## config.mk

```make
export PLATFORM = asap7
export DESIGN_NAME = l2k_ptw
export DESIGN_NICKNAME = d
export VERILOG_FILES = /design/src/rtl/l2k_pkg.sv /design/src/rtl/l2k_ptw.sv
export SDC_FILE = /design/constraint.sdc
export NUM_CORES = 1
export LEC_CHECK = 0
export BUFFER_PORTS_ARGS = -buffer_cell BUFx4_ASAP7_75t_R
export CAP_MARGIN = 40
export CORE_MARGIN = 1
export CORE_UTILIZATION = 47
export CORNER = WC
export CTS_CLUSTER_SIZE = 14
export DETAILED_ROUTE_END_ITERATION = 16
export PLACE_DENSITY_LB_ADDON = 0.25
export SYNTH_ARGS = -nofsm -noshare
export SYNTH_HDL_FRONTEND = slang
export SYNTH_SLANG_ARGS = --single-unit
```

## constraint.sdc

```tcl
# times in ps, capacitances in fF
create_clock -name clk -period 420 [get_ports clk]
set_input_delay 84 -clock clk [delete_from_list [all_inputs] [get_ports clk]]
set_output_delay 84 -clock clk [all_outputs]
set_load 2 [all_outputs]
```

## src/rtl/l2k_pkg.sv

```systemverilog
`default_nettype none
// ============================================================================
//  Module   : l2k_pkg
//  Purpose  : Shared definitions for the l2k walker and MMU: command codes,
//             walker states, descriptor valid bit and TLB entry layout.
//  Revision : 1.0 - initial release
// ============================================================================
package l2k_pkg;

   // MMU command codes
   localparam logic [1:0] CMD_WRITE = 2'd0;
   localparam logic [1:0] CMD_READ  = 2'd1;
   localparam logic [1:0] CMD_NONE  = 2'd3;

   // Bit of a PDE/PTE word that marks the descriptor as present
   localparam int PTE_VALID_BIT = 0;

   // Walker states
   typedef enum logic [2:0] {
      ST_IDLE  = 3'd0,
      ST_PDE   = 3'd1,
      ST_PTE   = 3'd2,
      ST_FILL  = 3'd3,
      ST_FAULT = 3'd4
   } ptw_state_e;

   // TLB entry layout as seen by the MMU (64 bits, MSB first)
   typedef struct packed {
      logic        rsvd;
      logic [19:0] vpn;
      logic [10:0] asid;
      logic [31:0] pte;
   } tlb_entry_t;

   // Descriptor address: table base (4 KiB aligned) plus word index, no carry
   function automatic logic [31:0] walk_addr(input logic [19:0] base,
                                             input logic [9:0]  index);
      return {base, index, 2'b00};
   endfunction

endpackage
`default_nettype wire

```

## src/rtl/l2k_ptw.sv

```systemverilog
`default_nettype none
// ============================================================================
//  Module   : l2k_ptw
//  Purpose  : Two-level hardware page-table walker. Accepts a TLB miss,
//             reads the PDE and PTE, then writes the TLB entry or reports a
//             fault.
//  Revision : 1.0 - initial release
// ============================================================================
module l2k_ptw
   import l2k_pkg::*;
(
   input  logic        clk,
   input  logic        rst,
   input  logic        miss_valid,
   output logic        miss_ready,
   input  logic [31:0] miss_vaddr,
   input  logic [10:0] miss_asid,
   input  logic [31:0] pgdir,
   output logic        mem_req,
   output logic [31:0] mem_addr,
   input  logic        mem_ack,
   input  logic [31:0] mem_rdata,
   output logic [31:0] entry_addr_out,
   output logic [63:0] entry_out,
   output logic [1:0]  cmd,
   output logic        fault,
   output logic [31:0] fault_vaddr
);

   ptw_state_e  r_state;
   ptw_state_e  w_next_state;
   logic [31:0] r_vaddr;
   logic [10:0] r_asid;
   logic [19:0] r_pde_base;
   logic [31:0] r_pte;
   logic [31:0] r_fault_vaddr;
   logic        w_desc_valid;
   tlb_entry_t  w_entry;
   logic        w_unused_pgdir;

   assign w_desc_valid   = mem_rdata[PTE_VALID_BIT];
   assign fault_vaddr    = r_fault_vaddr;
   // Low pgdir bits are page offset and play no part in the walk
   assign w_unused_pgdir = ^pgdir[11:0];

   // State register; reset abandons any walk in progress
   always_ff @(posedge clk) begin
      if (!rst) r_state <= ST_IDLE;
      else      r_state <= w_next_state;
   end

   // Next-state logic; acks only matter while a read is outstanding
   always_comb begin
      w_next_state = r_state;
      case (r_state)
         ST_IDLE:  if (miss_valid) w_next_state = ST_PDE;
         ST_PDE:   if (mem_ack) w_next_state = w_desc_valid ? ST_PTE  : ST_FAULT;
         ST_PTE:   if (mem_ack) w_next_state = w_desc_valid ? ST_FILL : ST_FAULT;
         ST_FILL:  w_next_state = ST_IDLE;
         ST_FAULT: w_next_state = ST_IDLE;
         default:  w_next_state = ST_IDLE;
      endcase
   end

   // Walk context: miss request, PDE base, PTE and last faulting address
   always_ff @(posedge clk) begin
      if (!rst) begin
         r_vaddr       <= '0;
         r_asid        <= '0;
         r_pde_base    <= '0;
         r_pte         <= '0;
         r_fault_vaddr <= '0;
      end else begin
         if (r_state == ST_IDLE && miss_valid) begin
            r_vaddr <= miss_vaddr;
            r_asid  <= miss_asid;
         end
         if (r_state == ST_PDE && mem_ack && w_desc_valid)
            r_pde_base <= mem_rdata[31:12];
         if (r_state == ST_PTE && mem_ack && w_desc_valid)
            r_pte <= mem_rdata;
         if (w_next_state == ST_FAULT)
            r_fault_vaddr <= r_vaddr;
      end
   end

   // Entry assembled from the finished walk
   always_comb begin
      w_entry      = '0;
      w_entry.rsvd = 1'b0;
      w_entry.vpn  = r_vaddr[31:12];
      w_entry.asid = r_asid;
      w_entry.pte  = r_pte;
   end

   // Outputs decoded from the current state; pgdir is used live during PDE
   always_comb begin
      miss_ready     = 1'b0;
      mem_req        = 1'b0;
      mem_addr       = '0;
      cmd            = CMD_NONE;
      fault          = 1'b0;
      entry_out      = '0;
      entry_addr_out = '0;
      case (r_state)
         ST_IDLE:  miss_ready = 1'b1;
         ST_PDE: begin
            mem_req  = 1'b1;
            mem_addr = walk_addr(pgdir[31:12], r_vaddr[31:22]);
         end
         ST_PTE: begin
            mem_req  = 1'b1;
            mem_addr = walk_addr(r_pde_base, r_vaddr[21:12]);
         end
         ST_FILL: begin
            cmd            = CMD_WRITE;
            entry_addr_out = r_vaddr;
            entry_out      = w_entry;
         end
         ST_FAULT: fault = 1'b1;
         default: ;
      endcase
   end

endmodule
`default_nettype wire

```

Word-level counts from Yosys, hierarchy flattened

Cells that the tools add are included.

Equality and inequality tests: 5
Muxes and demuxes: 13
Reduce and logical (&&, ||, !) cells: 7

Operators by type and width:

| operator                                            | count |
|---|---|
| case mux 32 bit (2 select lines)                    | 1 |
| two-way mux 63 bit                                  | 1 |
| two-way mux 32 bit                                  | 1 |
| two-way mux 3 bit                                   | 5 |
| case mux 3 bit (3 select lines)                     | 1 |
| equality test 3 x 2 -> 1 bit, second input constant | 2 |
| equality test 3 bit, second input constant          | 2 |
| logical AND 1 bit                                   | 5 |
| equality test 3 x 1 -> 1 bit, second input constant | 1 |
| logical NOT 3 bit                                   | 1 |
| two-way mux 1 bit                                   | 3 |
| two-way mux 2 bit                                   | 1 |
| OR reduction 2 bit                                  | 1 |

Register bits after elaboration: 130
Output and inout port bits: 165
Logic and storage cells: 31

Depth between registers and ports, before layout

Gate-level depths: netlist of run 1.

Depth after elaboration: 4
Gate-level depth with buffers: 8
Mapped depth without buffers: 3

Worst setup path after synthesis of run 1

No wires, ideal clock.

Kind: register -> output
From: register r_state[0]
To: output entry_out[53]
Arrival: 388.2 ps
Data required time: 336.0 ps
Path slack: -52.2 ps
Cell stages (with the launch flop): 8
Cells stage by stage: DFFHQNx1 BUFx4f OR3x1 BUFx3 BUFx3 BUFx3 NOR2x1 BUFx2

Cells in the longest elaborated chain, start to end: 2

RTL lines:

| item                         | line           | source |
|---|---|---|
| start, declared              | l2k_ptw.sv:30  | `ptw_state_e r_state;` |
| start signal, assigned       | l2k_ptw.sv:49  | `else r_state <= w_next_state;` |
| equality test 3 x 2 -> 1 bit | l2k_ptw.sv:105 | `case (r_state)` |
| two-way mux 63 bit           | l2k_ptw.sv:105 |  |
| end, declared                | l2k_ptw.sv:24  | `output logic [63:0] entry_out,` |

No other way between the ends.

Worst setup path in the final report of run 1

From: register r_state[2]
To: output mem_addr[3]

Cells in the longest elaborated chain, start to end: 2
Elaborated cells on any way between the ends: 3
Those cells by class: 2 x eq/ne; 1 x mux

RTL lines:

| item                                                                         | line           | source |
|---|---|---|
| equality test 3 x 2 -> 1 bit or equality test 3 x 1 -> 1 bit (tied branches) | l2k_ptw.sv:105 |  |
| case mux 32 bit (2 select lines) *                                           | l2k_ptw.sv:105 |  |
| end, declared                                                                | l2k_ptw.sv:20  | `output logic [31:0] mem_addr,` |

Mark *: on every way between the ends. The rest lies on a longest branch, timed or not.

==> results of run 1 <==
[sequential cells by signal, summed over array words and instances (netlist names)]
name / cells
fault_vaddr: 32
r_asid: 11
r_pde_base: 20
r_pte: 32
r_state: 3
r_vaddr: 32
[power by group]
group	internal [uW]	total, uW	switching, uW	leakage (uW)
Combinational	74.5	134	57.3	1.81
Sequential	312	322	10.1	0.345
Clock	206	337	130	0.120
[path summary, 6_finish.rpt]
| check | end | startpoint |
|---|---|---|
| worst max-delay path | mem_addr[3] | r_state[2] |
| worst min-delay path | r_vaddr[29] | miss_vaddr[29] |
| worst max register to register | r_pde_base[13] | r_state[1] |
| worst min register to register | r_pte[0] | r_pte[0] |
[cells by family after synthesis]
logic type | share of synthesized area [%]
xor+xnor | 0.317
simple gates | 19.8
compound gates | 17.8
other cells | 0.0413
flops | 35.8
buf+inv | 26.3
[critical path, cell delays in order (launching register included)]
cell and delay [ps]:
DFFHQNx1 102, BUFx3 45, NAND2x2 23, NOR2x2 30, BUFx6f 41, AO32x1 53, BUFx6f 30
[layer usage]
metal / vias up / GRT usage [%] / part of all wire (%) / routed length [um]
M1: 3029 / - / - / -
M2: 4035 / 22.2 / 36 / 911
M3: 542 / 19.4 / 45 / 1150
M4: 185 / 5.28 / 12 / 293
M5: 2 / 4.83 / 7.4 / 188
M6: 0 / 0 / 0 / 0
M7: - / 0 / 0 / 0
[metrics by stage]
| step | utilization (%) | hold slack (ps) |
|---|---|---|
| after floorplan | - | 106 |
| after global placement | 54.0 | 111 |
| after detailed placement | 54.0 | 112 |
| after CTS | 58.1 | 19.1 |
| after global routing | 59.6 | 11.6 |
| final | 59.6 | 19.5 |
[cell type report]
class | count | area (um2)
clock buffer | 21 | 4.88
clock inverter | 10 | 1.40
fill | 1128 | 89.8
inverter | 132 | 5.82
multi-input combinational | 380 | 42.4
sequential | 130 | 38.0
tap | 110 | 3.21
tie | 3 | 0.131
timing repair buffer | 311 | 36.5
[layout by cell type (no fill, tap or decap), types with 2 or more instances in the layout]
cell | netlist | final
NAND2x2 | 2 | 2
INVx1 | 131 | 130
INVx3 | 1 | 4
OR5x1 | 32 | 32
NOR2x1 | 77 | 39
AND4x2 | 2 | 2
BUFx10 | 0 | 18
BUFx12f | 1 | 5
NOR2x2 | 0 | 38
DFFHQNx1 | 130 | 128
INVx6 | 0 | 2
AND5x1 | 2 | 2
INVx5 | 0 | 3
OR2x2 | 43 | 43
TIELOx1 | 1 | 3
BUFx6f | 33 | 97
CKINVDCx5p33 | 0 | 2
OA211x2 | 128 | 128
BUFx4f | 2 | 6
BUFx2 | 210 | 9
OR4x1 | 51 | 51
BUFx24 | 0 | 3
AO32x1 | 30 | 30
AND2x2 | 2 | 2
BUFx3 | 16 | 14
BUFx4 | 0 | 179
[timing repair]
action,4_1_cts,5_1_grt
gates resized for setup,103,98
gates cloned,1,2
endpoints found under the setup margin,130,163
pin swaps,0,1
hold buffers,0,0
hold endpoints to repair,0,0
setup buffers,4,1
==> run metrics, run 1 <==
Mapped Area approximately 110 um2; Clock Skews between 10 and 15 ps; crit path DAT roughly 450 ps; Yosys top cell area share 35.8%; R2R depth 5; total power between 700 and 800 uW; Core Footprint roughly 220 um2; die height 17.0 um; Async SR Flop Fraction 0%; r2r setup slk around 8.6 ps; Power Dens Cells about 6000 nW/um2; Antenna Violating Nets Remaining 0; DP HPWL between 1500 and 2000 um; first-pass GRT wire length around 3800 um; hold path cells 2; vias ~8,000; TritonRoute pass-1 iters 4; dominant cell by count in the synthesized netlist BUFx2; Startpoint Class flop; register area share after synthesis approximately 36%; total negative slack -13,387 ps; final cell count without fillers approximately 1,100; unrepaired setup endpoints after global routing yes; DRC errors left 0; Yosys reg bits 130; fin nets about 1,100; Worst EP required approximately 340 ps; Hold Fails Final Rpt 0; cell taking the most area after synthesis DFFHQNx1; CP Class reg2out; Routed WL per cell 2.32 um; largest net degree at the start of global routing between 50 and 60; total wire length roughly 2500 um; Placement Rows 55; die width about 17 um; Port Buffer Count between 200 and 300; Slew @ Worst Pin ~170 ps; Setup crit end kind output port; Placed Cells around 1,100; pre-CTS WS approximately 2.4 ps; Max transition margin between 40 and 50%; gr ovfl total 0; dominant synthesized flop cell DFFHQNx1; final setup margin -114 ps; Starting DRT DRC Count roughly 180; CTS root buffer BUFx4; Period Utilization, post-route 127%; Leak 2.28 uW; Clock Latency Late Sink between 100 and 150 ps; Peak VDD IR between 0.002 and 0.003 V; Starting Density approximately 48%; fin crit period 534 ps; Total Routing Usage GR between 10% and 20%; design area between 100 and 150 um2; Final GP Congestion roughly 0.54; synth unique cells 29; top post-synthesis cells by area DFFHQNx1 36%, BUFx2 14%, OA211x2 14%; max-slew violation count 0; vias per cell 7.10; Worst Hold Class in2reg; status finished with violations; Synth top cells by count 210 x BUFx2, 131 x INVx1, 130 x DFFHQNx1; Top Ports ~280; Peak Freq roughly 1900 MHz; Synth Instances approximately 910; area grow syn2layout 24.9%; H-tree depth 4; number of max-cap violations 0; Sink Count between 100 and 150; share of layout cells above drive strength 1 between 50% and 60%; CTS tree built; Syn. warnings 1; final setup violating endpoints 130; vias in the first global route between 7,000 and 8,000; Syn Area/Cell 0.117 um2; crit path max fanout 12; clock tree buffer depth 2; failing checks setup timing; Antenna Cells 0; die area around 290 um2; Placed Area about 120 um2; CTS clk-pin slew, worst paths between 20 and 25 ps; CTS Buf Count 17
(Power assumes the default switching activity.)
==> run 2, diff against run 1 <==
--- a/config.mk
+++ b/config.mk
@@ -8,8 +8,9 @@
 export BUFFER_PORTS_ARGS = -buffer_cell BUFx4_ASAP7_75t_R
 export CAP_MARGIN = 40
 export CORE_MARGIN = 1
-export CORE_UTILIZATION = 47
+export CORE_UTILIZATION = 48
 export CORNER = WC
+export CTS_BUF_LIST = BUFx4_ASAP7_75t_R BUFx8_ASAP7_75t_R
 export CTS_CLUSTER_SIZE = 14
 export DETAILED_ROUTE_END_ITERATION = 16
 export PLACE_DENSITY_LB_ADDON = 0.25
==> run metrics, run 2 (same netlist as run 1, synthesis figures left out) <==
status finished with violations; failing checks setup timing; Peak VDD IR 0.00198 V; WL M2 ~940 um; final setup violating endpoints between 150 and 200; share of layout cells above drive strength 1 about 58%; Hold Fails Final Rpt 0; total wire length ~2600 um; Worst EP required roughly 340 ps; final setup margin -98.3 ps; Slew @ Worst Pin between 150 and 200 ps; vias 8,015; Worst Hold Class in2reg; hold path cells 2; Placed Area about 120 um2; Clock Latency Late Sink roughly 110 ps; endpoint of the worst register-to-register path fault_vaddr[1]; clock tree buffer depth 2; Top Ports about 280; gr ovfl total 0; die area between 200 and 300 um2; fin nets between 1,000 and 1,500; Placement Rows 54; M3 routed WL ~1200 um; Clock Skews 6.96 ps; Startpoint Class flop; area grow syn2layout 25.1%; die height ~17 um; crit path to entry_out[44]; Antenna Violating Nets Remaining 0; worst reg2reg startpoint r_state[0]; Leak between 2 and 2.5 uW; largest net degree at the start of global routing 54; CTS Buf Count 17; Final GP Congestion 0.548; CTS tree built; Total Routing Usage GR 10.7%; Max transition margin 45.4%; CP Class reg2out; first-pass GRT wire length around 3800 um; Starting DRT DRC Count between 150 and 200; unrepaired setup endpoints after global routing yes; Peak Freq between 1500 and 2000 MHz; final cell count without fillers ~1,100; crit path max fanout 7; DP HPWL roughly 1800 um; R2R depth 7; design area between 100 and 150 um2; Post-CTS Hold Buffers 0; CP startpoint r_state[1]; most frequent cells in the layout 177 x BUFx4, 130 x INVx1, 128 x OA211x2, 128 x DFFHQNx1, 98 x BUFx6f; r2r setup slk -19 ps; DRC errors left 0; Antenna Cells 0; Starting Density ~50%; crit path DAT 434 ps; vias in the first global route 7,364; DR WL M4 around 300 um; total negative slack -12,260 ps; vias per cell between 7 and 8; CTS clk-pin slew, worst paths about 26 ps; die width between 15 and 20 um; CTS root buffer BUFx4; number of max-cap violations 0; total power between 700 and 800 uW; Core Footprint about 220 um2; Power Dens Cells ~5300 nW/um2; Period Utilization, post-route 123%; H-tree depth 4; max-slew violation count 0; TritonRoute pass-1 iters 5; uppermost routed layer M5; Routed WL per cell 2.37 um; most common cell after layout, fill and taps aside BUFx4; Placed Cells 1,057; fin crit period 518 ps; Setup crit end kind output port; Port Buffer Count 260; Sink Count 130
[run 2: changes by cell type in the layout (fill, tap and decap cells not counted), sizes merged]
| cell | delta |
|---|---|
| BUF | +9 |
| CKINVDC | -2 |
| INV | +4 |
[run 2: how the worst min path moves through the flow]
stage                              start  slack, ps          end
after floorplan                 r_pte[0]        106     r_pte[0]
final                       miss_asid[0]         31    r_asid[0]
after detailed placement        r_pte[0]        108     r_pte[0]
after CTS                 miss_vaddr[23]         26  r_vaddr[23]
after global placement          r_pte[0]        108     r_pte[0]
after global routing        miss_asid[2]         20    r_asid[2]
[run 2: layer usage]
| layer | GRT usage, % | vias up |
|---|---|---|
| M6 | 0 | 0 |
| M1 | - | 3052 |
| M5 | 4.75 | 0 |
| M3 | 20.1 | 612 |
| M7 | 0 | - |
| M4 | 4.82 | 191 |
| M2 | 22.7 | 4160 |
[run 2: worst max-delay path: stages, from the launching register on]
cell and delay [ps]:
DFFHQNx3 110, OR3x2 78, BUFx6f 38, BUFx6f 37
NOR2x2 18, BUFx4 38
[run 2: report_power, final]
group	internal [uW]	total, uW	leakage, uW	switching, uW
Sequential	311	322	0.345	9.95
Combinational	78.2	139	1.89	59.1
Clock	125	243	0.0760	118
Total	514	704	2.31	187
[run 2: layout make-up]
cell class / count / area, um2
Clock inverter: 12 / 1.04
Inverter: 132 / 5.82
Tie cell: 3 / 0.131
Fill cell: 1129 / 83.2
Multi-Input combinational cell: 380 / 42.4
Sequential cell: 130 / 38.0
Tap cell: 108 / 3.15
Timing Repair Buffer: 322 / 38.9
Clock buffer: 19 / 3.18
[run 2: metrics by stage]
step / utilization [%] / hold WS (ps) / setup WS [ps]
final: 61.4 / 30.8 / -98.3
after global routing: 61.4 / 19.7 / -117
after CTS: 59.2 / 26.1 / -108
after detailed placement: 55.5 / 108 / -8.50
after global placement: 55.5 / 108 / -7.13
after floorplan: - / 106 / -3.68
[run 2: timing repair]
action | 4_1_cts | 5_1_grt
resized for setup | 128 | 114
pin swaps | 60 | 7
setup endpoints to repair | 164 | 192
cloned | 4 | 5
setup buffers | 5 | 4
==> run 3, diff against run 2 <==
==> constraint.sdc (replaced) <==
# times in ps, capacitances in fF
create_clock -name clk -period 415 [get_ports clk]
set_input_delay 83 -clock clk [delete_from_list [all_inputs] [get_ports clk]]
set_output_delay 83 -clock clk [all_outputs]
set_load 2 [all_outputs]
==> run metrics, run 3 (same netlist as run 1, synthesis figures left out) <==
DP HPWL ~1800 um; total negative slack -13,934 ps; Clock Skews slightly below 7 ps; final setup violating endpoints roughly 160; Sink Count 130; final setup margin -114 ps; Core Footprint approximately 220 um2; total wire length between 2000 and 3000 um; Peak Freq approximately 1900 MHz; Antenna Violating Nets Remaining 0; max-slew violation count 0; Total Routing Usage GR 10.8%; Antenna Cells 0; first-pass GRT wire length ~4000 um; Placed Cells 1,056; Placement Rows 54; WP buf/inv 2; fin nets between 1,000 and 1,500; Leak roughly 2.3 uW; gr ovfl total 0; die height 16.9 um; Hold Fails Final Rpt 0; share of layout cells above drive strength 1 roughly 57%; Filler Cell Count between 1,000 and 1,500; DR WL M4 roughly 310 um; CTS Buf Count 17; CP Class reg2out; Startpoint Class flop; CTS root buffer BUFx4; fin crit period roughly 530 ps; Max transition margin between 40% and 50%; crit-path max cell delay about 110 ps; Period Utilization, post-route 127%; Sw Share ~27%; WL M2 about 1000 um; crit-path leading delay family flip-flops; design area 131 um2; TritonRoute pass-1 iters 4; largest net degree at the start of global routing 59; worst path cell trace OR3x2, BUFx10, NOR2x1, BUFx4; crit path max fanout 31; Worst Hold Class in2reg; die width approximately 17 um; Top Ports approximately 280; Sequential Power Share a little under half; vias in the first global route between 7,000 and 8,000; crit path DAT around 450 ps; final cell count without fillers ~1,100; CTS clk-pin slew, worst paths between 20 and 30 ps; number of max-cap violations 0; Pint around 520 uW; most common cell after layout, fill and taps aside BUFx4; status finished with violations; clock tree buffer depth 2; Starting Density roughly half; Routed WL per cell about 2.4 um; Placed Area 120 um2; CTS tree built; die area ~280 um2; area grow syn2layout 24.1%; Setup crit end kind output port; Clock Latency Late Sink 113 ps; Slew @ Worst Pin between 150 and 200 ps; Worst EP required about 330 ps; combinational share of power around 20%; unrepaired setup endpoints after global routing yes; vias per cell between 7 and 8; most frequent cells in the layout 201 x BUFx4, 130 x INVx1, 128 x OA211x2, 128 x DFFHQNx1, 89 x BUFx6f; worst reg2reg startpoint r_state[0]; Final GP Congestion between 0.5 and 0.6; Power Dens Cells between 5000 and 6000 nW/um2; Hold Startpoint miss_asid[4]; Port Buffer Count between 200 and 300; switching power total ~200 uW; CP startpoint r_state[1]; M3 routed WL ~1200 um; vias 7,973; H-tree depth 4; Crit-path slowest cell DFFHQNx3; Clock power frac between 30% and 40%; Starting DRT DRC Count ~230; failing checks setup timing; Peak VDD IR 0.00251 V; DRC errors left 0
## run 3: cell count changes in the layout (fill, tap and decap cells not counted), sizes merged
cell | before | now
INV | 144 | 145
BUF | 341 | 340
## run 3: power by group through the flow
| stage | Clock [uW] | Sequential [uW] | Combinational, uW |
|---|---|---|---|
| floorplan | 0 | 334 | 110 |
| global placement | 0 | 335 | 129 |
| detailed placement | 0 | 336 | 129 |
| CTS | 256 | 326 | 134 |
| global route | 265 | 326 | 147 |
| finish | 255 | 325 | 141 |
## run 3: through the flow
step,hold WS (ps),total power (uW),util (%),worst slack (ps)
after global placement,109,464,55.6,4.43
final,27.8,721,60.9,-114
after CTS,25.3,716,59.6,-113
after detailed placement,110,465,55.6,0.437
after floorplan,106,444,-,-7.68
after global routing,18.6,738,60.9,-130
## run 3: metal layers
| layer | vias up | global-route usage, % | share of wire (%) |
|---|---|---|---|
| M7 | - | 0 | 0 |
| M1 | 3050 | - | - |
| M4 | 181 | 5.04 | 12 |
| M5 | 0 | 4.42 | 6.2 |
| M2 | 4142 | 24.2 | 37 |
| M6 | 0 | 0 | 0 |
| M3 | 600 | 19.6 | 45 |
## run 3: timing repair
item | CTS | global route
endpoints found under the setup margin | 133 | 223
pin swaps | 1 | 2
setup buffers | 5 | 2
cloned | 5 | 7
hold buffers | 0 | 0
gates resized for setup | 103 | 80
## run 3: path summary, 6_finish.rpt
path	endpoint	slack, ps	cells after the start
worst max register to register	fault_vaddr[1]	-21	7
worst min register to register	r_pte[0]	110	2
worst min-delay path	r_asid[4]	28	2
worst max-delay path	entry_out[24]	-114	4
## run 3: cell type report
cell class	count	area (um2)	share of cell area (%)
Sequential cell	130	38.0	28.9
Timing Repair Buffer	321	37.9	28.8
Tie cell	3	0.131	0.0998
Multi-Input combinational cell	380	42.1	32.0
Tap cell	108	3.15	2.40
Clock inverter	13	1.30	0.987
Inverter	132	5.82	4.43
Clock buffer	19	3.11	2.36
